This run uses the IHP SG13G2 PDK with a modified .lib file. The gates' delay, capacitance and power values were changed, so the results differ from those of the original IHP SG13G2. The other PDK files (.lef, .gds, wire RC) are unchanged.

File: src/rtl/uart_frame_pkg.sv
// Shared state encoding, byte codes and frame payload type for the UART frame controller.
package uart_frame_pkg;

  localparam int unsigned ByteW = 8;

  typedef enum logic [2:0] {
    ST_IDLE,
    ST_CMD,
    ST_ADDR,
    ST_DATA,
    ST_CHK,
    ST_EXEC,
    ST_WAIT_RD,
    ST_RESP
  } state_e;

  localparam logic [ByteW-1:0] SYNC_BYTE = 8'hA5;
  localparam logic [ByteW-1:0] CMD_WR    = 8'h01;
  localparam logic [ByteW-1:0] CMD_RD    = 8'h02;
  localparam logic [ByteW-1:0] ACK       = 8'h06;
  localparam logic [ByteW-1:0] NAK       = 8'h15;

  // Bytes captured between SYNC and CHK.
  typedef struct packed {
    logic [ByteW-1:0] cmd;
    logic [ByteW-1:0] addr;
    logic [ByteW-1:0] data;
  } frame_t;

  function automatic logic frame_ok(input frame_t f, input logic [ByteW-1:0] chk);
    logic known;
    known = (f.cmd == CMD_WR) || (f.cmd == CMD_RD);
    return known && ((f.cmd ^ f.addr ^ f.data) == chk);
  endfunction

endpackage

File: src/rtl/uart_frame_timer.sv
// Loadable down-counter with synchronous clear; o_expire_c pulses in the cycle the count reaches 1.
module uart_frame_timer #(
  parameter int unsigned Width = 8
) (
  input  logic             i_clk,
  input  logic             i_rst,
  input  logic             i_load,
  input  logic [Width-1:0] i_load_val,
  input  logic             i_clear,
  output logic             o_expire_c
);

  logic [Width-1:0] count_q;
  logic [Width-1:0] count_d;

  always_comb begin
    count_d = count_q;
    if (i_clear) begin
      count_d = '0;
    end else if (i_load) begin
      count_d = i_load_val;
    end else if (count_q != '0) begin
      count_d = count_q - Width'(1);
    end
  end

  always_ff @(posedge i_clk) begin
    if (i_rst) begin
      count_q <= '0;
    end else begin
      count_q <= count_d;
    end
  end

  assign o_expire_c = (count_q == Width'(1));

endmodule

File: src/rtl/uart_frame_ctrl.sv
// Framed UART command controller: SYNC/CMD/ADDR/DATA/CHK to register bus, one response byte per frame.
// Define UART_FRAME_TIMEOUT_EN to abandon partial frames after an inter-byte timeout.
module uart_frame_ctrl
  import uart_frame_pkg::*;
#(
  parameter int unsigned ClkFreq      = 10_000_000,
  parameter int unsigned BaudRate     = 115200,
  parameter int unsigned TimeoutBytes = 2,
  parameter int unsigned RdWaitMax    = 255
) (
  input  logic             i_clk,
  input  logic             i_rst,
  input  logic             i_rx_valid,
  input  logic [ByteW-1:0] i_rx_byte,
  output logic             o_tx_valid,
  output logic [ByteW-1:0] o_tx_byte,
  input  logic             i_tx_ready,
  output logic             o_bus_wr,
  output logic             o_bus_rd,
  output logic [ByteW-1:0] o_bus_addr,
  output logic [ByteW-1:0] o_bus_wdata,
  input  logic [ByteW-1:0] i_bus_rdata,
  input  logic             i_bus_rvalid,
  output logic             o_busy,
  output logic [ByteW-1:0] o_err_cnt
);

  localparam int unsigned TimeoutCycles = TimeoutBytes * 10 * (ClkFreq / BaudRate);
  localparam int unsigned TimerMax      = (TimeoutCycles > RdWaitMax) ? TimeoutCycles : RdWaitMax;
  localparam int unsigned TimerW        = $clog2(TimerMax + 1);

  state_e           state_q,     state_d;
  frame_t           frame_q,     frame_d;
  logic             tx_valid_q,  tx_valid_d;
  logic [ByteW-1:0] tx_byte_q,   tx_byte_d;
  logic             bus_wr_q,    bus_wr_d;
  logic             bus_rd_q,    bus_rd_d;
  logic [ByteW-1:0] bus_addr_q,  bus_addr_d;
  logic [ByteW-1:0] bus_wdata_q, bus_wdata_d;
  logic             busy_q,      busy_d;
  logic [ByteW-1:0] err_cnt_q,   err_cnt_d;

  logic              err_inc;
  logic              tmr_load;
  logic [TimerW-1:0] tmr_load_val;
  logic              tmr_clear;
  logic              tmr_expire_c;

  // Shared between the inter-byte timeout and the read-data wait; their states never overlap.
  uart_frame_timer #(
    .Width(TimerW)
  ) u_timer (
    .i_clk      (i_clk),
    .i_rst      (i_rst),
    .i_load     (tmr_load),
    .i_load_val (tmr_load_val),
    .i_clear    (tmr_clear),
    .o_expire_c (tmr_expire_c)
  );

  always_comb begin
    state_d      = state_q;
    frame_d      = frame_q;
    tx_byte_d    = tx_byte_q;
    bus_wr_d     = 1'b0;
    bus_rd_d     = 1'b0;
    bus_addr_d   = bus_addr_q;
    bus_wdata_d  = bus_wdata_q;
    err_inc      = 1'b0;
    tmr_load     = 1'b0;
    tmr_load_val = '0;

    unique case (state_q)
      ST_IDLE: begin
        if (i_rx_valid && (i_rx_byte == SYNC_BYTE)) begin
          state_d = ST_CMD;
        end
      end
      ST_CMD: begin
        if (i_rx_valid) begin
          frame_d.cmd = i_rx_byte;
          state_d     = ST_ADDR;
        end
      end
      ST_ADDR: begin
        if (i_rx_valid) begin
          frame_d.addr = i_rx_byte;
          state_d      = ST_DATA;
        end
      end
      ST_DATA: begin
        if (i_rx_valid) begin
          frame_d.data = i_rx_byte;
          state_d      = ST_CHK;
        end
      end
      ST_CHK: begin
        if (i_rx_valid) begin
          if (frame_ok(frame_q, i_rx_byte)) begin
            state_d    = ST_EXEC;
            bus_addr_d = frame_q.addr;
            if (frame_q.cmd == CMD_WR) begin
              bus_wr_d    = 1'b1;
              bus_wdata_d = frame_q.data;
            end else begin
              bus_rd_d = 1'b1;
            end
          end else begin
            state_d   = ST_RESP;
            tx_byte_d = NAK;
            err_inc   = 1'b1;
          end
        end
      end
      ST_EXEC: begin
        if (frame_q.cmd == CMD_WR) begin
          state_d   = ST_RESP;
          tx_byte_d = ACK;
        end else begin
          state_d      = ST_WAIT_RD;
          tmr_load     = 1'b1;
          tmr_load_val = TimerW'(RdWaitMax);
        end
      end
      ST_WAIT_RD: begin
        if (i_bus_rvalid) begin
          state_d   = ST_RESP;
          tx_byte_d = i_bus_rdata;
        end else if (tmr_expire_c) begin
          state_d   = ST_RESP;
          tx_byte_d = NAK;
          err_inc   = 1'b1;
        end
      end
      ST_RESP: begin
        if (i_tx_ready) begin
          state_d = ST_IDLE;
        end
      end
      default: state_d = ST_IDLE;
    endcase

`ifdef UART_FRAME_TIMEOUT_EN
    // Every accepted frame byte restarts the inter-byte window; silence past it abandons the frame.
    if (state_q inside {ST_CMD, ST_ADDR, ST_DATA, ST_CHK} && !i_rx_valid && tmr_expire_c) begin
      state_d = ST_IDLE;
      err_inc = 1'b1;
    end
    if (i_rx_valid && (state_d inside {ST_CMD, ST_ADDR, ST_DATA, ST_CHK})) begin
      tmr_load     = 1'b1;
      tmr_load_val = TimerW'(TimeoutCycles);
    end
`endif

    tmr_clear  = (state_d == ST_IDLE);
    tx_valid_d = (state_d == ST_RESP);
    busy_d     = (state_d != ST_IDLE);
    err_cnt_d  = err_cnt_q;
    if (err_inc && (err_cnt_q != 8'hFF)) begin
      err_cnt_d = err_cnt_q + ByteW'(1);
    end
  end

  always_ff @(posedge i_clk) begin
    if (i_rst) begin
      state_q     <= ST_IDLE;
      frame_q     <= '0;
      tx_valid_q  <= 1'b0;
      tx_byte_q   <= '0;
      bus_wr_q    <= 1'b0;
      bus_rd_q    <= 1'b0;
      bus_addr_q  <= '0;
      bus_wdata_q <= '0;
      busy_q      <= 1'b0;
      err_cnt_q   <= '0;
    end else begin
      state_q     <= state_d;
      frame_q     <= frame_d;
      tx_valid_q  <= tx_valid_d;
      tx_byte_q   <= tx_byte_d;
      bus_wr_q    <= bus_wr_d;
      bus_rd_q    <= bus_rd_d;
      bus_addr_q  <= bus_addr_d;
      bus_wdata_q <= bus_wdata_d;
      busy_q      <= busy_d;
      err_cnt_q   <= err_cnt_d;
    end
  end

  assign o_tx_valid  = tx_valid_q;
  assign o_tx_byte   = tx_byte_q;
  assign o_bus_wr    = bus_wr_q;
  assign o_bus_rd    = bus_rd_q;
  assign o_bus_addr  = bus_addr_q;
  assign o_bus_wdata = bus_wdata_q;
  assign o_busy      = busy_q;
  assign o_err_cnt   = err_cnt_q;

endmodule
File: config.mk
export PLATFORM = ihp-sg13g2
export DESIGN_NAME = uart_frame_ctrl
export DESIGN_NICKNAME = d
export VERILOG_FILES = /design/src/rtl/uart_frame_pkg.sv /design/src/rtl/uart_frame_timer.sv /design/src/rtl/uart_frame_ctrl.sv
export SDC_FILE = /design/constraint.sdc
export NUM_CORES = 1
export LEC_CHECK = 0
export ABC_AREA = 1
export BUFFER_PORTS_ARGS = -buffer_cell sg13g2_buf_2
export CORE_MARGIN = 20
export CORE_UTILIZATION = 52
export CTS_CLUSTER_DIAMETER = 30
export DETAILED_ROUTE_END_ITERATION = 12
export LIB_FILES = /design/modified/sg13g2_stdcell_typ_1p20V_25C.lib
export PLACE_DENSITY = 0.78
export SYNTH_ARGS = -nofsm -noshare
export SYNTH_HDL_FRONTEND = slang
export SYNTH_SLANG_ARGS = --single-unit
File: constraint.sdc
create_clock -name i_clk -period 2.4 [get_ports i_clk]
set_input_delay 0.12 -clock i_clk [delete_from_list [all_inputs] [get_ports i_clk]]
set_output_delay 0.12 -clock i_clk [all_outputs]
set_load 0.05 [all_outputs]
File: ihp-sg13g2_excerpts/config.mk
# Some lines of ihp-sg13g2/config.mk
# A value set with ?= is a default, which the design's own settings replace.
export DONT_USE_CELLS += \
sg13g2_lgcp_1 \
sg13g2_sighold \
sg13g2_slgcp_1 \
sg13g2_dfrbp_2
export CORE_MARGIN ?= 17.5
export PLACE_DENSITY ?= 0.65
export MIN_ROUTING_LAYER    ?= Metal2
export MAX_ROUTING_LAYER    ?= Metal5
File: ihp-sg13g2_excerpts/tech.lef
# Some lines of ihp-sg13g2/lef/sg13g2_tech.lef
LAYER Metal1
  TYPE ROUTING ;
  DIRECTION HORIZONTAL ;
  PITCH 0.42 ;
  WIDTH 0.16 ;
END Metal1
LAYER Metal2
  TYPE ROUTING ;
  DIRECTION VERTICAL ;
  PITCH 0.48 ;
  WIDTH 0.20 ;
END Metal2
LAYER Metal3
  TYPE ROUTING ;
  DIRECTION HORIZONTAL ;
  PITCH 0.42 ;
  WIDTH 0.20 ;
END Metal3
LAYER Metal4
  TYPE ROUTING ;
  DIRECTION VERTICAL ;
  PITCH 0.48 ;
  WIDTH 0.20 ;
END Metal4
LAYER Metal5
  TYPE ROUTING ;
  DIRECTION HORIZONTAL ;
  PITCH 0.42 ;
  WIDTH 0.20 ;
END Metal5
# Some lines of ihp-sg13g2/lef/sg13g2_stdcell.lef
SITE CoreSite
  CLASS CORE ;
  SIZE 0.48 BY 3.78 ;
END CoreSite
File: ihp-sg13g2_excerpts/setRC.tcl
# Some lines of ihp-sg13g2/setRC.tcl
# kohm/um and pF/um, for estimates until the routed wires are extracted.
set_layer_rc -layer Metal2 -resistance 2.53519E-03 -capacitance 1.69121E-04
set_layer_rc -layer Metal3 -resistance 1.54329E-03 -capacitance 1.82832E-04
set_layer_rc -layer Metal4 -resistance 6.31424E-04 -capacitance 1.66454E-04
set_layer_rc -layer Metal5 -resistance 6.84051E-04 -capacitance 8.57431E-05
set_wire_rc -signal -resistance 2.07259E-03 -capacitance 1.73072E-04
set_wire_rc -clock -resistance 2.48603E-03 -capacitance 1.44812E-04
File: ihp-sg13g2_excerpts/modified/cells.lib
/* modified .lib: these are not the original PDK's values */
/* An excerpt, not the whole library; the values are the modified ones that the flow read. It holds,
   for a selection of cell families, the type with the most total area after synthesis (run 1). Some
   cells of the worst setup path after layout (run 1) are included. Delay tables are given for some
   arcs of that path, cut to the rows and columns near its slews and loads. Of an arc's conditions,
   only those that set its delay on the path are kept. The other tables are samples, cut to their
   first index points. Everything else is left out. */
/* /design/modified/sg13g2_stdcell_typ_1p20V_25C.lib (modified) */
library (sg13g2_stdcell_typ_1p20V_25C) {
  delay_model : table_lookup;
  capacitive_load_unit (1,pf);
  leakage_power_unit : "1pW";
  time_unit : "1ns";
  voltage_unit : "1V";
  nom_voltage : 1.2;
  power_lut_template (POWER_7x7ds1) {
    variable_1 : input_transition_time;
    variable_2 : total_output_net_capacitance;
  }
  lu_table_template (TIMING_DELAY_7x7ds1) {
    variable_1 : input_net_transition;
    variable_2 : total_output_net_capacitance;
  }
  power_lut_template (passive_POWER_7x1ds1) {
    variable_1 : input_transition_time;
  }
  cell (sg13g2_a21oi_1) {
    area : 9.072;
    cell_leakage_power : 304.509;
    pin (Y) {
      direction : "output";
      function : "!((A1*A2)+B1)";
      max_capacitance : 0.3;
      timing () {
        related_pin : "A1";
        timing_sense : negative_unate;
        timing_type : combinational;
        cell_rise (TIMING_DELAY_7x7ds1) {
          index_1 ("0.0186, 0.0966");
          index_2 ("0.001, 0.0234, 0.039");
          values ( \
            "0.0666125, 0.253758, 0.381605", \
            "0.10316, 0.29985, 0.428299" \
          );
        }
      }
      internal_power () {
        related_pin : "B1";
        rise_power (POWER_7x7ds1) {
          index_1 ("0.0186, 0.0966, 0.174");
          index_2 ("0.001, 0.0234");
          values ( \
            "0.00213864, 0.00256534", \
            "0.00208195, 0.00232801", \
            "0.00222881, 0.00225501" \
          );
        }
      }
    }
    pin (A1) {
      direction : "input";
      capacitance : 0.00388796;
    }
    pin (A2) {
      direction : "input";
      capacitance : 0.00393384;
    }
    pin (B1) {
      direction : "input";
      capacitance : 0.00371299;
    }
  }
  cell (sg13g2_and3_1) {
    area : 12.7008;
    cell_leakage_power : 385.721;
    pin (X) {
      direction : "output";
      function : "(A*B*C)";
      max_capacitance : 0.3;
      timing () {
        related_pin : "A";
        timing_sense : positive_unate;
        timing_type : combinational;
        cell_rise (TIMING_DELAY_7x7ds1) {
          index_1 ("0.0186, 0.0966");
          index_2 ("0.001, 0.0234");
          values ( \
            "0.124063, 0.228401", \
            "0.167946, 0.272989" \
          );
        }
      }
    }
    pin (A) {
      direction : "input";
      capacitance : 0.00281465;
    }
    pin (B) {
      direction : "input";
      capacitance : 0.002791;
    }
    pin (C) {
      direction : "input";
      capacitance : 0.00279995;
    }
  }
  cell (sg13g2_buf_1) {
    area : 7.2576;
    cell_leakage_power : 290.134;
    pin (X) {
      direction : "output";
      function : "A";
      max_capacitance : 0.3;
    }
    pin (A) {
      direction : "input";
      capacitance : 0.00217285;
    }
  }
  cell (sg13g2_buf_2) {
    area : 9.072;
    pin (X) {
      direction : "output";
      function : "A";
      max_capacitance : 0.6;
      timing () {
        related_pin : "A";
        timing_sense : positive_unate;
        timing_type : combinational;
        cell_rise (TIMING_DELAY_7x7ds1) {
          index_1 ("0.3294, 0.6408, 1.263");
          index_2 ("0.001, 0.0468");
          values ( \
            "0.253635, 0.38133", \
            "0.333555, 0.477663", \
            "0.441709, 0.611647" \
          );
        }
      }
    }
    pin (A) {
      direction : "input";
      capacitance : 0.00251449;
    }
  }
  cell (sg13g2_dfrbpq_1) {
    area : 48.9888;
    cell_leakage_power : 627.935;
    pin (Q) {
      direction : "output";
      function : "IQ";
      max_capacitance : 0.3;
    }
    pin (CLK) {
      direction : "input";
      capacitance : 0.00296356;
      internal_power () {
        rise_power (passive_POWER_7x1ds1) {
          index_1 ("0.0186, 0.0966, 0.174");
          values ( \
            "0.00950025, 0.00916803, 0.00919073" \
          );
        }
      }
    }
    pin (D) {
      direction : "input";
      capacitance : 0.00151899;
    }
    pin (RESET_B) {
      direction : "input";
      capacitance : 0.00544273;
    }
    ff (IQ,IQN) {
      clear : "RESET_B'";
      clocked_on : "CLK";
      next_state : "D";
    }
  }
  cell (sg13g2_dfrbpq_2) {
    area : 50.8032;
    pin (Q) {
      direction : "output";
      function : "IQ";
      max_capacitance : 0.6;
      timing () {
        related_pin : "CLK";
        timing_sense : non_unate;
        timing_type : rising_edge;
        cell_rise (TIMING_DELAY_7x7ds1) {
          index_1 ("0.0186, 0.0966");
          index_2 ("0.001, 0.0468");
          values ( \
            "0.313186, 0.447388", \
            "0.383402, 0.517588" \
          );
        }
      }
    }
    pin (CLK) {
      direction : "input";
      capacitance : 0.00297359;
    }
    pin (D) {
      direction : "input";
      capacitance : 0.00152291;
    }
    pin (RESET_B) {
      direction : "input";
      capacitance : 0.00548987;
    }
    ff (IQ,IQN) {
      clear : "RESET_B'";
      clocked_on : "CLK";
      next_state : "D";
    }
  }
  cell (sg13g2_inv_1) {
    area : 5.4432;
    cell_leakage_power : 166.328;
    pin (Y) {
      direction : "output";
      function : "!(A)";
      max_capacitance : 0.3;
      timing () {
        related_pin : "A";
        timing_sense : negative_unate;
        timing_type : combinational;
        cell_rise (TIMING_DELAY_7x7ds1) {
          index_1 ("0.0186, 0.0966");
          index_2 ("0.001, 0.0234");
          values ( \
            "0.0359882, 0.14857", \
            "0.0697084, 0.222913" \
          );
        }
      }
    }
    pin (A) {
      direction : "input";
      capacitance : 0.00338359;
    }
  }
  cell (sg13g2_nand2_1) {
    area : 7.2576;
    cell_leakage_power : 125.931;
    pin (Y) {
      direction : "output";
      function : "!(A*B)";
      max_capacitance : 0.3;
      timing () {
        related_pin : "A";
        timing_sense : negative_unate;
        timing_type : combinational;
        cell_fall (TIMING_DELAY_7x7ds1) {
          index_1 ("0.0186, 0.0966, 0.174");
          index_2 ("0.001, 0.0234");
          values ( \
            "0.0542687, 0.223456", \
            "0.0952762, 0.298078", \
            "0.118391, 0.362156" \
          );
        }
      }
    }
    pin (A) {
      direction : "input";
      capacitance : 0.00314566;
    }
    pin (B) {
      direction : "input";
      capacitance : 0.00324615;
    }
  }
  cell (sg13g2_nor2_1) {
    area : 7.2576;
    cell_leakage_power : 137.653;
    pin (Y) {
      direction : "output";
      function : "!(A+B)";
      max_capacitance : 0.3;
    }
    pin (A) {
      direction : "input";
      capacitance : 0.00367922;
    }
    pin (B) {
      direction : "input";
      capacitance : 0.00353206;
    }
  }
  cell (sg13g2_nor2b_2) {
    area : 12.7008;
    pin (Y) {
      direction : "output";
      function : "!(A+!B_N)";
      max_capacitance : 0.6;
      timing () {
        related_pin : "A";
        timing_sense : negative_unate;
        timing_type : combinational;
        cell_fall (TIMING_DELAY_7x7ds1) {
          index_1 ("0.0966, 0.174, 0.3294");
          index_2 ("0.001, 0.0468");
          values ( \
            "0.052656, 0.164032", \
            "0.0662245, 0.210588", \
            "0.0829058, 0.280394" \
          );
        }
      }
    }
    pin (A) {
      direction : "input";
      capacitance : 0.0068627;
    }
    pin (B_N) {
      direction : "input";
      capacitance : 0.00324337;
    }
  }
  cell (sg13g2_o21ai_1) {
    area : 9.072;
    cell_leakage_power : 286.206;
    pin (Y) {
      direction : "output";
      function : "!((A1+A2)*B1)";
      max_capacitance : 0.3;
      timing () {
        related_pin : "A1";
        timing_sense : negative_unate;
        timing_type : combinational;
        cell_rise (TIMING_DELAY_7x7ds1) {
          index_1 ("0.0186, 0.0966, 0.174");
          index_2 ("0.001, 0.0234");
          values ( \
            "0.0922413, 0.308605", \
            "0.131581, 0.353324", \
            "0.15716, 0.391596" \
          );
        }
      }
      internal_power () {
        related_pin : "B1";
        rise_power (POWER_7x7ds1) {
          index_1 ("0.0186, 0.0966, 0.174");
          index_2 ("0.001, 0.0234, 0.039");
          values ( \
            "0.00131187, 0.00170969, 0.00170378", \
            "0.00119306, 0.00152686, 0.00155704", \
            "0.00130792, 0.0014148, 0.00152043" \
          );
        }
      }
    }
    pin (A1) {
      direction : "input";
      capacitance : 0.00333783;
    }
    pin (A2) {
      direction : "input";
      capacitance : 0.00330719;
    }
    pin (B1) {
      direction : "input";
      capacitance : 0.00317753;
    }
  }
  cell (sg13g2_tiehi) {
    area : 7.2576;
    cell_leakage_power : 109.745;
    pin (L_HI) {
      direction : "output";
      function : "1";
    }
  }
  cell (sg13g2_xnor2_1) {
    area : 14.5152;
    cell_leakage_power : 307.732;
    pin (Y) {
      direction : "output";
      function : "!(A^B)";
      max_capacitance : 0.3;
    }
    pin (A) {
      direction : "input";
      capacitance : 0.00545314;
    }
    pin (B) {
      direction : "input";
      capacitance : 0.00493566;
    }
  }
  cell (sg13g2_xor2_1) {
    area : 14.5152;
    pin (X) {
      direction : "output";
      function : "(A^B)";
      max_capacitance : 0.3;
      timing () {
        related_pin : "B";
        timing_sense : positive_unate;
        timing_type : combinational;
        when : "!A";
        cell_rise (TIMING_DELAY_7x7ds1) {
          index_1 ("0.174, 0.3294, 0.6408");
          index_2 ("0.001, 0.0234");
          values ( \
            "0.209048, 0.423455", \
            "0.260603, 0.475536", \
            "0.333136, 0.552319" \
          );
        }
      }
    }
    pin (A) {
      direction : "input";
      capacitance : 0.00557291;
    }
    pin (B) {
      direction : "input";
      capacitance : 0.00498154;
    }
  }
}
# results with the modified .lib
# Cells and area after synthesis (run 1), for the excerpt's cell types
[synth_cells_by_type]
columns = ["cell", "count", "total_area_um2"]
rows = [
  ["dfrbpq_1", 74, 3625.2],
  ["o21ai_1", 58, 526.2],
  ["a21oi_1", 53, 480.8],
  ["nor2_1", 53, 384.7],
  ["inv_1", 52, 283.0],
  ["xnor2_1", 19, 275.8],
  ["xor2_1", 14, 203.2],
  ["nand2_1", 24, 174.2],
  ["buf_1", 11, 79.8],
  ["nor2b_2", 3, 38.1],
  ["and3_1", 1, 12.7],
  ["buf_2", 1, 9.1],
  ["tiehi", 1, 7.3],
  ["types not in the excerpt (18)", 81, 821.9],
  ["total", 445, 6921.9],
]

# Slew, load and delay along the final worst setup path (run 1)
# With extracted wires. A load is pins plus wire; the timer also models wire resistance, so a delay can differ from the table's value at that load.
[layout_path_start]
path_type = "register to register"
launch_clock_arrival_ns = 0.5895
[layout_path_arcs]
columns = ["cell", "arc", "edges", "wire_delay_in_ns", "input_transition_ns", "load_cap_pF", "arc_delay_ns", "t_out_ns"]
rows = [
  ["dfrbpq_2", "CLK -> Q", "rise -> rise", 0.0000, 0.0640, 0.0196, 0.4083, 0.9978],
  ["xnor2_1", "B -> Y", "rise -> rise", 0.0002, 0.0973, 0.0166, 0.2848, 1.2828],
  ["xor2_1", "B -> X", "rise -> rise", 0.0004, 0.2726, 0.0068, 0.2975, 1.5808],
  ["nand2_1", "A -> Y", "rise -> fall", 0.0001, 0.1591, 0.0075, 0.1821, 1.7629],
  ["nor3_2", "A -> Y", "fall -> rise", 0.0000, 0.1399, 0.0123, 0.2079, 1.9708],
  ["nor2b_1", "A -> Y", "rise -> fall", 0.0002, 0.1619, 0.0080, 0.1106, 2.0816],
  ["nor2b_1", "A -> Y", "fall -> rise", 0.0001, 0.0756, 0.0081, 0.1298, 2.2114],
  ["nor2b_2", "A -> Y", "rise -> fall", 0.0001, 0.1209, 0.0179, 0.1018, 2.3133],
  ["nor4_2", "D -> Y", "fall -> rise", 0.0001, 0.0712, 0.0239, 0.2920, 2.6055],
  ["buf_2", "A -> X", "rise -> rise", 0.0003, 0.3632, 0.0189, 0.3129, 2.9186],
  ["nor3_1", "C -> Y", "rise -> fall", 0.0001, 0.0984, 0.0029, 0.0721, 2.9909],
]
[layout_capture]
t_arrival_ns = 2.9909
required_ns = 2.7536
setup_slack_ns = -0.2374

# results with the modified .lib
==> flow_summary_export.csv, run 1 <==
group,metric,value,unit
yosys,yosys_warnings,1,
setup_path,crit_top_cell,"nor2b_1",
setup_path,cp_num_buf_inv,1,
sta,finalHoldViolCount,0,
sta,fmaxAchievable,379,MHz
setup_path,worst_setup_path_end_kind,"register",
sta,period_needed,2640,ps
die,die_w,155,um
layout,area_growth_syn_to_layout,37.9,%
cts,root_buffer,"buf_4",
global_routing,grt.total_usage,8.30,%
layout,drive_above_1_share,21.3,%
layout,n_antenna_cell,0,
routing,vias_per_cell,5.12,
cts,clkSinkCount,74,
worst_hold_path,hp-start,"i_rx_byte[2]",
yosys,ys_ff_latch,74,
cts,cts_inserted_buffers,17,
sta,final.setup.worst_slack,-237,ps
die,std_cell_rows,29,
status,violations,"max-fanout violations, negative setup slack",
global_routing,grt_antenna_before_repair,0,
die,core_region_area,0.0126,sq mm
yosys,synth_seq_area_share,52.4,%
sta,drv_slew,0,
worst_hold_path,hold_depth,3,
layout,fin_area,0.00954,sq mm
setup_path,slowest_delay,410,ps
sta,fanout_violations,1,
sta,setup_viol,46,
cts,ctsLongestPathBuffers,2,
global_routing,grt_max_degree,17,
power_and_ir_drop,p_leak,503,nW
routing,first_iter_violations,199,
cts,clkTransAtPathRegs,70,ps
power_and_ir_drop,max-vdd-ir-drop,3220,uV
global_routing,overflow,0,
place,gp_congestion,0.531,
place,place_area,0.00859,sq mm
setup_path,critical-path-top-delay-family,"simple AND/OR/NAND/NOR gates",
die,dieHeight,155,um
place,place_inst,653,
setup_path,crit_required,2750,ps
cts,cts_max_level,4,
setup_path,slowest_stage,"dfrbpq_2",
routing,drtPass1Iterations,4,
sta,rsz0062_at_grt,"yes",
power_and_ir_drop,p_per_area,242,mW/mm^2
yosys,synthCells,445,
layout,fin_nets,716,
sta,period_share,110,%
routing,via_count,3626,
yosys,synth_cell_type_count,31,
cts,cts_tree,"done",
place,place_hpwl,10800,um
setup_path,critPathLaunchType,"register",
global_routing,grt_pass1_vias,3679,
worst_hold_path,hold_end,"frame_q[10]",
setup_path,path_cells,"xnor2_1 -> xor2_1 -> nand2_1 -> nor3_2 -> nor2b_1 -> nor2b_1 -> nor2b_2 -> nor4_2 -> buf_2 -> nor3_1",
setup_path,crit_fanout,5,
routing,wl_per_cell,20.2,um
die,initial_core_util,54.8,%
worst_hold_path,hp-class,"input pin to register",
setup_path,critical_path_class,"register to register",
routing,drc_errors,0,
setup_path,reg2reg_to,"u_timer.count_q[5]",
die,num_tap_cells,0,
setup_path,reg2reg_slack,-240,ps
layout,fin_cells,708,
place,portBuffers,56,
setup_path,cp.arrival,2990,ps
run,max_cap_violations,0,
yosys,synth_area,0.00692,sq mm
global_routing,grt_pass1_wl,22700,um
routing,wirelength,14300,um
sta,worstMarginPinSlew,400,ps
setup_path,ff2ff_path_depth,10,
yosys,synth.avg_cell_area,15.6,sq um
die,ios,57,
status,status,"complete, but fails checks",
sta,finClkSkew,13.0,ps
cts,clock_latency,590,ps
setup_path,r2r-start,"frame_q[22]",
sta,slew_headroom,84.1,%
routing,antenna_left,0,
die,die_area,0.0241,sq mm
cell type report:
class	count	area [sq um]
inverters	54	310
flip-flops and latches	74	3650
multi-input cells	301	2960
clock inverters	6	32.7
clock buffers	26	457
tie cells	74	537
repair buffers	173	1590
fillers	543	3080
repair_timing:
item | CTS | global route
hold buffers | 10 | 0
hold endpoints to repair | 17 | 0
gates resized for setup | 32 | 18
pin swaps | 15 | 10
setup buffers | 9 | 7
setup endpoints to repair | 47 | 56
cells in the mapped netlist (all sizes together):
library cell / instances / share of area, %
a21o: 1 / 0.18
a21oi: 54 / 7.2
a221oi: 3 / 0.63
a22oi: 1 / 0.16
and2: 1 / 0.13
and3: 1 / 0.18
buf: 15 / 1.9
dfrbpq: 74 / 52
inv: 54 / 4.4
nand2: 29 / 3.3
nand2b: 1 / 0.13
nand3: 3 / 0.39
nand3b: 2 / 0.37
nand4: 3 / 0.47
nor2: 57 / 6.2
nor2b: 20 / 2.8
nor3: 32 / 4.2
nor4: 2 / 0.47
o21ai: 58 / 7.6
tiehi: 1 / 0.10
xnor2: 19 / 4.0
xor2: 14 / 2.9
how the worst max path moves through the flow:
stage                     cells after the start   startpoint            endpoint  slack, ps
after floorplan                              11  frame_q[20]        o_tx_byte[1]        -10
after global placement                       11   state_q[0]  u_timer.count_q[5]       -130
after detailed placement                     11   state_q[0]  u_timer.count_q[2]       -200
after CTS                                    12  frame_q[21]  u_timer.count_q[2]       -260
after global routing                         12   frame_q[8]  u_timer.count_q[5]       -420
final                                        10  frame_q[22]  u_timer.count_q[5]       -240
registers in the layout (all words and copies together), names as in the netlist, 3 cells and up:
register / cells
state_q: 3
frame_q: 24
u_timer.count_q: 11
o_err_cnt: 8
o_bus_addr: 8
o_bus_wdata: 8
o_tx_byte: 8
placed cells by master (no fill, tap or decap), types with 2 or more instances in the layout:
cell type	instances
inv_1	53
nor3_1	24
buf_2	69
nor2b_1	15
nor2_2	10
xnor2_1	19
dlygate4sd3_1	10
a21oi_2	2
dfrbpq_2	16
inv_2	6
nand3_1	3
nand2_2	8
a21oi_1	52
nand4_1	3
nand2_1	21
nor3_2	8
dfrbpq_1	58
xor2_1	14
buf_8	23
nor2b_2	5
o21ai_1	58
nand3b_1	2
nor2_1	47
a221oi_1	3
buf_4	2
tiehi	74
buf_1	95
logic make-up (layout without fill, tap and decap cells):
logic type	Yosys count	after routing	share of synthesized area (%)
compound gates	117	117	15.7
other cells	1	74	0.105
simple gates	151	151	18.6
buf+inv	69	259	6.26
flops	74	74	52.4
xor+xnor	33	33	6.92
through the flow:
step / hold WS [ps] / TNS [ps] / setup slack (ps) / util [%] / power [W]
after global routing: 14.6 / -15300 / -420 / 75.6 / 0.00238
after floorplan: 306 / -21.2 / -10.6 / - / 0.00149
final: 26.2 / -7060 / -237 / 75.6 / 0.00231
after detailed placement: 451 / -4960 / -203 / 68.0 / 0.00152
after global placement: 438 / -2240 / -127 / 68.0 / 0.00152
after CTS: 9.02 / -5450 / -257 / 74.9 / 0.00232
worst reg2reg max path, delay by kind of cell (launching register included):
family | cells | stage delay (ps)
xor+xnor | 2 | 590
buf+inv | 1 | 310
simple gates | 7 | 1090
flops | 1 | 410
power by group:
part           switching (W)  internal [W]  total (W)
logic              0.0000547     0.0000270  0.0000819
clock network       0.000362      0.000448   0.000810
registers        0.000000199       0.00142    0.00142
total               0.000417       0.00190    0.00231
routing by layer:
| metal | wire (um) | share of wire, % | vias to the layer above | track usage (%) |
|---|---|---|---|---|
| Metal2 | 7440 | 52 | 1584 | 21.0 |
| Metal1 | - | - | 1964 | - |
| Metal4 | 445 | 3.1 | 2 | 0 |
| Metal3 | 6410 | 45 | 76 | 13.2 |
| Metal5 | 12 | 0.084 | - | 0 |
Power figures use the tool's default switching activity.
==> inputs of run 2 (changes only) <==
--- a/config.mk
+++ b/config.mk
@@ -8,11 +8,12 @@
 export ABC_AREA = 1
 export BUFFER_PORTS_ARGS = -buffer_cell sg13g2_buf_2
 export CORE_MARGIN = 20
-export CORE_UTILIZATION = 52
+export CORE_UTILIZATION = 53
+export CTS_BUF_LIST = sg13g2_buf_4 sg13g2_buf_8
 export CTS_CLUSTER_DIAMETER = 30
 export DETAILED_ROUTE_END_ITERATION = 12
 export LIB_FILES = /design/modified/sg13g2_stdcell_typ_1p20V_25C.lib
-export PLACE_DENSITY = 0.78
+export PLACE_DENSITY = 0.79
 export SYNTH_ARGS = -nofsm -noshare
 export SYNTH_HDL_FRONTEND = slang
 export SYNTH_SLANG_ARGS = --single-unit
# results with the modified .lib
==> flow_summary_export.csv, run 2 (synthesis gave the netlist of run 1 again) <==
group,metric,value,unit
status,status,"complete, but fails checks",
status,violations,"max-fanout violations, negative setup slack",
layout,largest_reg_flops,24,
layout,final_cell_mix,"buf_1 (90), tiehi (74), buf_2 (63), inv_1 (61), o21ai_1 (58)",
sta,period_needed,2600,ps
setup_path,crit_required,2740,ps
global_routing,grt_max_degree,17,
routing,drtPass1Iterations,4,
layout,area_growth_syn_to_layout,40.9,%
cts,cts_tree,"done",
layout,drive_above_1_share,24.2,%
layout,fin_area,0.00975,sq mm
layout,top_register,"frame_q",
setup_path,critical_path_class,"register to register",
cts,clock_latency,600,ps
cts,cts_inserted_buffers,17,
layout,fin_nets,718,
layout,n_antenna_cell,0,
die,die_area,0.0238,sq mm
die,initial_core_util,55.5,%
setup_path,cp.arrival,2940,ps
power_and_ir_drop,p_total,0.00230,W
setup_path,worst_setup_path_end_kind,"register",
sta,hold_ws,26.0,ps
power_and_ir_drop,clkPwrFrac,34.5,%
global_routing,overflow,0,
power_and_ir_drop,p_leak,466,nW
routing,antenna_left,0,
power_and_ir_drop,power.internal,0.00188,W
power_and_ir_drop,p_comb_share,3.7,%
cts,clkTransAtPathRegs,70,ps
layout,top_regs,"frame_q: 24 flops, u_timer.count_q: 11 flops",
sta,rsz0062_at_grt,"yes",
sta,setup_viol,40,
die,ios,57,
die,core_region_area,0.0125,sq mm
routing,via_count,3710,
global_routing,grt_antenna_before_repair,0,
routing,first_iter_violations,230,
routing,wl_metal3,6540,um
setup_path,reg2reg_slack,-200,ps
run,max_cap_violations,0,
sta,finalHoldViolCount,0,
routing,metal2_length,7630,um
die,std_cell_rows,29,
cts,ctsLongestPathBuffers,2,
power_and_ir_drop,p_sw,0.000421,W
layout,post-route-util,78.2,%
die,die_w,154,um
cts,root_buffer,"buf_4",
sta,fanout_violations,1,
die,num_tap_cells,0,
sta,worstMarginPinSlew,355,ps
sta,slew_headroom,85.8,%
power_and_ir_drop,seqPwrFrac,61.9,%
global_routing,grt_pass1_wl,22400,um
sta,period_share,108,%
cts,cts_max_level,4,
worst_hold_path,hp-class,"input pin to register",
place,place_hpwl,10800,um
sta,finClkSkew,10.5,ps
place,gp_congestion,0.536,
power_and_ir_drop,max-vdd-ir-drop,2960,uV
power_and_ir_drop,switching_share,18.3,%
global_routing,grt.total_usage,8.21,%
sta,fmaxAchievable,385,MHz
setup_path,crit_fanout,4,
power_and_ir_drop,p_per_area,236,mW/mm^2
routing,drc_errors,0,
sta,drv_slew,0,
routing,top_layer,"Metal4",
sta,final.setup.worst_slack,-199,ps
routing,wl_per_cell,20.7,um
die,dieHeight,154,um
routing,vias_per_cell,5.23,
global_routing,grt_pass1_vias,3701,
routing,wirelength,14700,um
routing,dr_wl_metal4,494,um
place,portBuffers,56,
layout,mostFrequentLayoutCell,"buf_1",
place,place_area,0.00861,sq mm
cts,clkSinkCount,74,
setup_path,critPathLaunchType,"register",
## run 2: cell count changes in the layout (fill, tap and decap cells not counted), moves of 2 or more
cell      delta
nor3_2      +10
dfrbpq_2     +6
dfrbpq_1     -6
nand2_1      -3
nor2_1       -4
buf_2        -6
nor3_1      -10
inv_1        +8
nor2_2       +4
buf_1        -5
buf_16       +2
nand2_2      +3
## run 2: timing repair
item	4_1_cts	5_1_grt
setup buffers	5	11
setup endpoints to repair	45	60
gates resized for setup	32	40
hold endpoints to repair	16	1
cloned	0	0
pin swaps	22	22
hold buffers	10	1
## run 2: power groups by stage
stage | combinational, W | sequential [W] | clock (W)
floorplan | 0.0000424 | 0.00145 | 0
global placement | 0.0000658 | 0.00145 | 0
detailed placement | 0.0000675 | 0.00145 | 0
CTS | 0.0000782 | 0.00142 | 0.000803
global route | 0.0000938 | 0.00142 | 0.000855
finish | 0.0000848 | 0.00142 | 0.000792
## run 2: cell type report
type / count / area (sq um)
multi-input combinational: 301 / 3060
clock inverter: 15 / 81.6
sequential: 74 / 3670
inverter: 54 / 323
clock buffer: 17 / 392
fill: 515 / 2720
tie: 74 / 537
timing repair buffer: 175 / 1700
## run 2: worst max-delay path, cell delays in order, from the launching register on
cell and delay, ps:
dfrbpq_2 390, xnor2_1 190, buf_1 190, o21ai_1 100
nor2_1 130, nand2_2 150, nor3_2 180, nor2b_1 110
nor2b_1 150, nor2b_2 120, nor4_2 240, buf_2 310
nor3_1 80
## run 2: path summary, 6_finish.rpt
path | start | end | depth (start not counted)
max | frame_q[16] | u_timer.count_q[9] | 12
min | i_rx_byte[1] | frame_q[17] | 3
max reg2reg | frame_q[16] | u_timer.count_q[9] | 12
min reg2reg | o_tx_byte[4] | o_tx_byte[4] | 2
## run 2: through the flow
step | TNS (ps) | instances | setup slack (ps)
6_report | -4680 | 710 | -199
5_1_grt | -11910 | 710 | -374
4_1_cts | -2880 | 699 | -167
3_5_place_dp | -3320 | 652 | -155
3_3_place_gp | -2070 | 652 | -117
2_1_floorplan | -21.2 | 518 | -10.6
## run 2: metal layers
metal | vias to the layer above | track usage [%]
Metal1 | 1970 | -
Metal2 | 1640 | 20.3
Metal3 | 100 | 13.3
Metal4 | 0 | 0.116
Metal5 | - | 0
==> inputs of run 3 (changes only) <==
--- a/config.mk
+++ b/config.mk
@@ -5,7 +5,6 @@
 export SDC_FILE = /design/constraint.sdc
 export NUM_CORES = 1
 export LEC_CHECK = 0
-export ABC_AREA = 1
 export BUFFER_PORTS_ARGS = -buffer_cell sg13g2_buf_2
 export CORE_MARGIN = 20
 export CORE_UTILIZATION = 53
==> constraint.sdc (replaced) <==
create_clock -name i_clk -period 2.4 [get_ports i_clk]
set_input_delay 0.12 -clock i_clk [delete_from_list [all_inputs] [get_ports i_clk]]
set_output_delay 0.12 -clock i_clk [all_outputs]
set_load 0.01 [all_outputs]
# results with the modified .lib
==> flow_summary_export.csv, run 3 <==
group,metric,value,unit
status,status,"complete, but fails checks",
status,violations,"max-fanout violations, negative setup slack",
cts,root_buffer,"buf_4",
layout,fin_nets,700,
setup_path,cp_num_buf_inv,2,
global_routing,grt_antenna_before_repair,0,
setup_path,r2r-start,"frame_q[20]",
yosys,yosysTopAreaCell,"dfrbpq_1",
yosys,muxShareOfSynthArea,4.01,%
setup_path,critPathLaunchType,"register",
yosys,synth_compound_area_share,11.5,%
layout,post-route-util,72.3,%
run,max_cap_violations,0,
setup_path,slowest_delay,380,ps
layout,n_antenna_cell,0,
power_and_ir_drop,p_per_area,236,mW/mm^2
routing,first_iter_violations,233,
setup_path,cp.arrival,2950,ps
cts,clkTransAtPathRegs,70,ps
cts,clock_latency,590,ps
place,portBuffers,56,
place,gp_congestion,0.502,
power_and_ir_drop,p_leak,553,nW
setup_path,cp-startpoint,"frame_q[20]",
worst_hold_path,hp-class,"input pin to register",
die,dieHeight,157,um
setup_path,crit_fanout,8,
routing,vias_per_cell,5.67,
setup_path,critical_path_class,"register to register",
sta,slew_headroom,83.2,%
yosys,yosys_warnings,1,
layout,final_cell_mix,"buf_1 (87), tiehi (74), nand2_1 (70), dfrbpq_1 (67), buf_2 (64)",
yosys,synth_top_area_share,50.1,%
yosys,synth_xor_area_share,4.21,%
sta,worstMarginPinSlew,422,ps
die,die_w,157,um
sta,setup_viol,39,
yosys,synth_comb_area_leader,"simple AND/OR/NAND/NOR gates",
place,place_area,0.00861,sq mm
setup_path,crit_required,2760,ps
cts,cts_max_level,4,
yosys,synth_seq_area_share,50.1,%
routing,wirelength,14800,um
sta,drv_slew,0,
power_and_ir_drop,p_total,0.00226,W
cts,cts_inserted_buffers,17,
global_routing,grt_pass1_wl,22900,um
setup_path,ff2ff_path_depth,8,
sta,hold_ws,111,ps
layout,top_regs,"frame_q: 24 flops, u_timer.count_q: 11 flops",
die,ios,57,
yosys,synthCells,447,
routing,antenna_left,0,
setup_path,reg2reg_to,"o_bus_wdata[7]",
global_routing,grt.total_usage,8.18,%
worst_hold_path,hp-start,"i_rx_byte[3]",
sta,finClkSkew,4.39,ps
yosys,ys.flop_type,"dfrbpq_1",
die,die_area,0.0246,sq mm
worst_hold_path,hold_end,"frame_q[11]",
sta,finalHoldViolCount,0,
cts,ctsLongestPathBuffers,2,
layout,mostFrequentLayoutCell,"buf_1",
setup_path,reg2reg_slack,-190,ps
layout,top_register,"frame_q",
setup_path,critical-path-top-delay-family,"simple AND/OR/NAND/NOR gates",
routing,wl_per_cell,21.7,um
place,place_hpwl,11100,um
sta,period_share,108,%
place,dp_slack,-321,ps
yosys,synth_area_leaders,"dfrbpq_1 (50%), nand2_1 (7.5%), a21oi_1 (6.4%), mux2_1 (4.0%), o21ai_1 (3.4%)",
sta,final.setup.worst_slack,-188,ps
cts,clkSinkCount,74,
global_routing,grt_max_degree,17,
die,std_cell_rows,30,
yosys,synth.avg_cell_area,16.2,sq um
setup_path,slowest_stage,"dfrbpq_2",
cts,cts_tree,"done",
layout,area_growth_syn_to_layout,32.1,%
sta,fanout_violations,1,
global_routing,grt_pass1_vias,3634,
sta,period_needed,2590,ps
layout,fin_area,0.00957,sq mm
setup_path,worst_setup_path_end_kind,"register",
yosys,synth_cell_type_count,38,
yosys,ys_ff_latch,74,
routing,drc_errors,0,
sta,rsz0062_at_grt,"yes",
layout,largest_reg_flops,24,
routing,via_count,3872,
yosys,synth_area,0.00724,sq mm
layout,drive_above_1_share,19.3,%
routing,drtPass1Iterations,5,
setup_path,path_cells,"buf_1 -> nor4_2 -> nand3_1 -> nor3_1 -> nand4_1 -> buf_4 -> mux2_1 -> and2_1",
yosys,ys_top_cells_by_count,"nand2_1 (75), dfrbpq_1 (74), a21oi_1 (51), nor2_1 (28), o21ai_1 (27)",
worst_hold_path,hold_depth,4,
die,num_tap_cells,0,
power_and_ir_drop,max-vdd-ir-drop,5340,uV
sta,fmaxAchievable,386,MHz
die,initial_core_util,54.7,%
yosys,post_synth_and_or_nand_nor_area_fraction,25.0,%
yosys,synth.most_common_cell,"nand2_1",
global_routing,overflow,0,
die,core_region_area,0.0132,sq mm
-- run 3: changes by cell type in the layout (fill, tap and decap cells not counted), moves of 13 or more --
cell | previous run | this run
dfrbpq_1 | 52 | 67
dfrbpq_2 | 22 | 7
o21ai_1 | 58 | 27
nor3_2 | 18 | 5
nand2_1 | 18 | 70
mux2_1 | 0 | 16
inv_1 | 61 | 22
nor2_1 | 43 | 24
nand3_1 | 3 | 17
-- run 3: metrics by stage --
stage          std cells  setup TNS [ps]
6_report             683           -4370
5_1_grt              683          -12010
4_1_cts              678           -1500
3_5_place_dp         631           -6310
3_3_place_gp         631           -4840
2_1_floorplan        520               0
-- run 3: area by class of cell --
cell class                      instances  area, sq um
Fill cell                             613         3660
Sequential cell                        74         3640
Multi-Input combinational cell        328         3380
Timing Repair Buffer                  166         1480
Tie cell                               74          537
Clock buffer                           17          392
Inverter                               18          105
Clock inverter                          6         32.7
-- run 3: where the power goes --
group	switching (W)	internal, W
Sequential	0.000000150	0.00142
Combinational	0.0000537	0.0000260
Clock	0.000341	0.000416
Total	0.000395	0.00186
-- run 3: how the worst max path moves through the flow --
stage / to / slack, ps / depth (start not counted)
3_5_place_dp: o_bus_addr[6] / -320 / 7
5_1_grt: o_bus_addr[0] / -410 / 7
6_report: o_bus_wdata[7] / -190 / 8
3_3_place_gp: o_bus_addr[6] / -280 / 7
4_1_cts: o_bus_wdata[7] / -90 / 7
2_1_floorplan: o_bus_wdata[0] / 70 / 7
-- run 3: logic make-up (layout without fill, tap and decap cells) --
kind of cell / count (synthesis) / after routing
AO/OA/AOI/OAI: 87 / 87
XOR/XNOR: 21 / 21
buffers and inverters: 44 / 207
flip-flops: 74 / 74
multiplexers: 16 / 16
other: 1 / 74
AND/OR/NAND/NOR: 204 / 204
-- run 3: worst reg2reg max path: stages (launching register included) --
cell      delay [ps]
dfrbpq_2         380
buf_1            140
nor4_2           250
nand3_1          340
nor3_1           210
nand4_1          330
buf_4            320
mux2_1           230
and2_1           150
-- run 3: layer usage --
layer,share of wire (%),up-vias,track usage (%),routed length [um]
Metal1,-,1990,-,-
Metal2,56,1702,22.6,8230
Metal3,38,180,11.4,5610
Metal4,6.7,0,0.132,988
Metal5,0,-,0,0
-- run 3: what timing repair did --
item,4_1_cts,5_1_grt
pin swaps,37,23
gates resized for setup,11,36
setup buffers,15,10
setup endpoints to repair,40,56
hold endpoints to repair,16,0
hold buffers,11,0
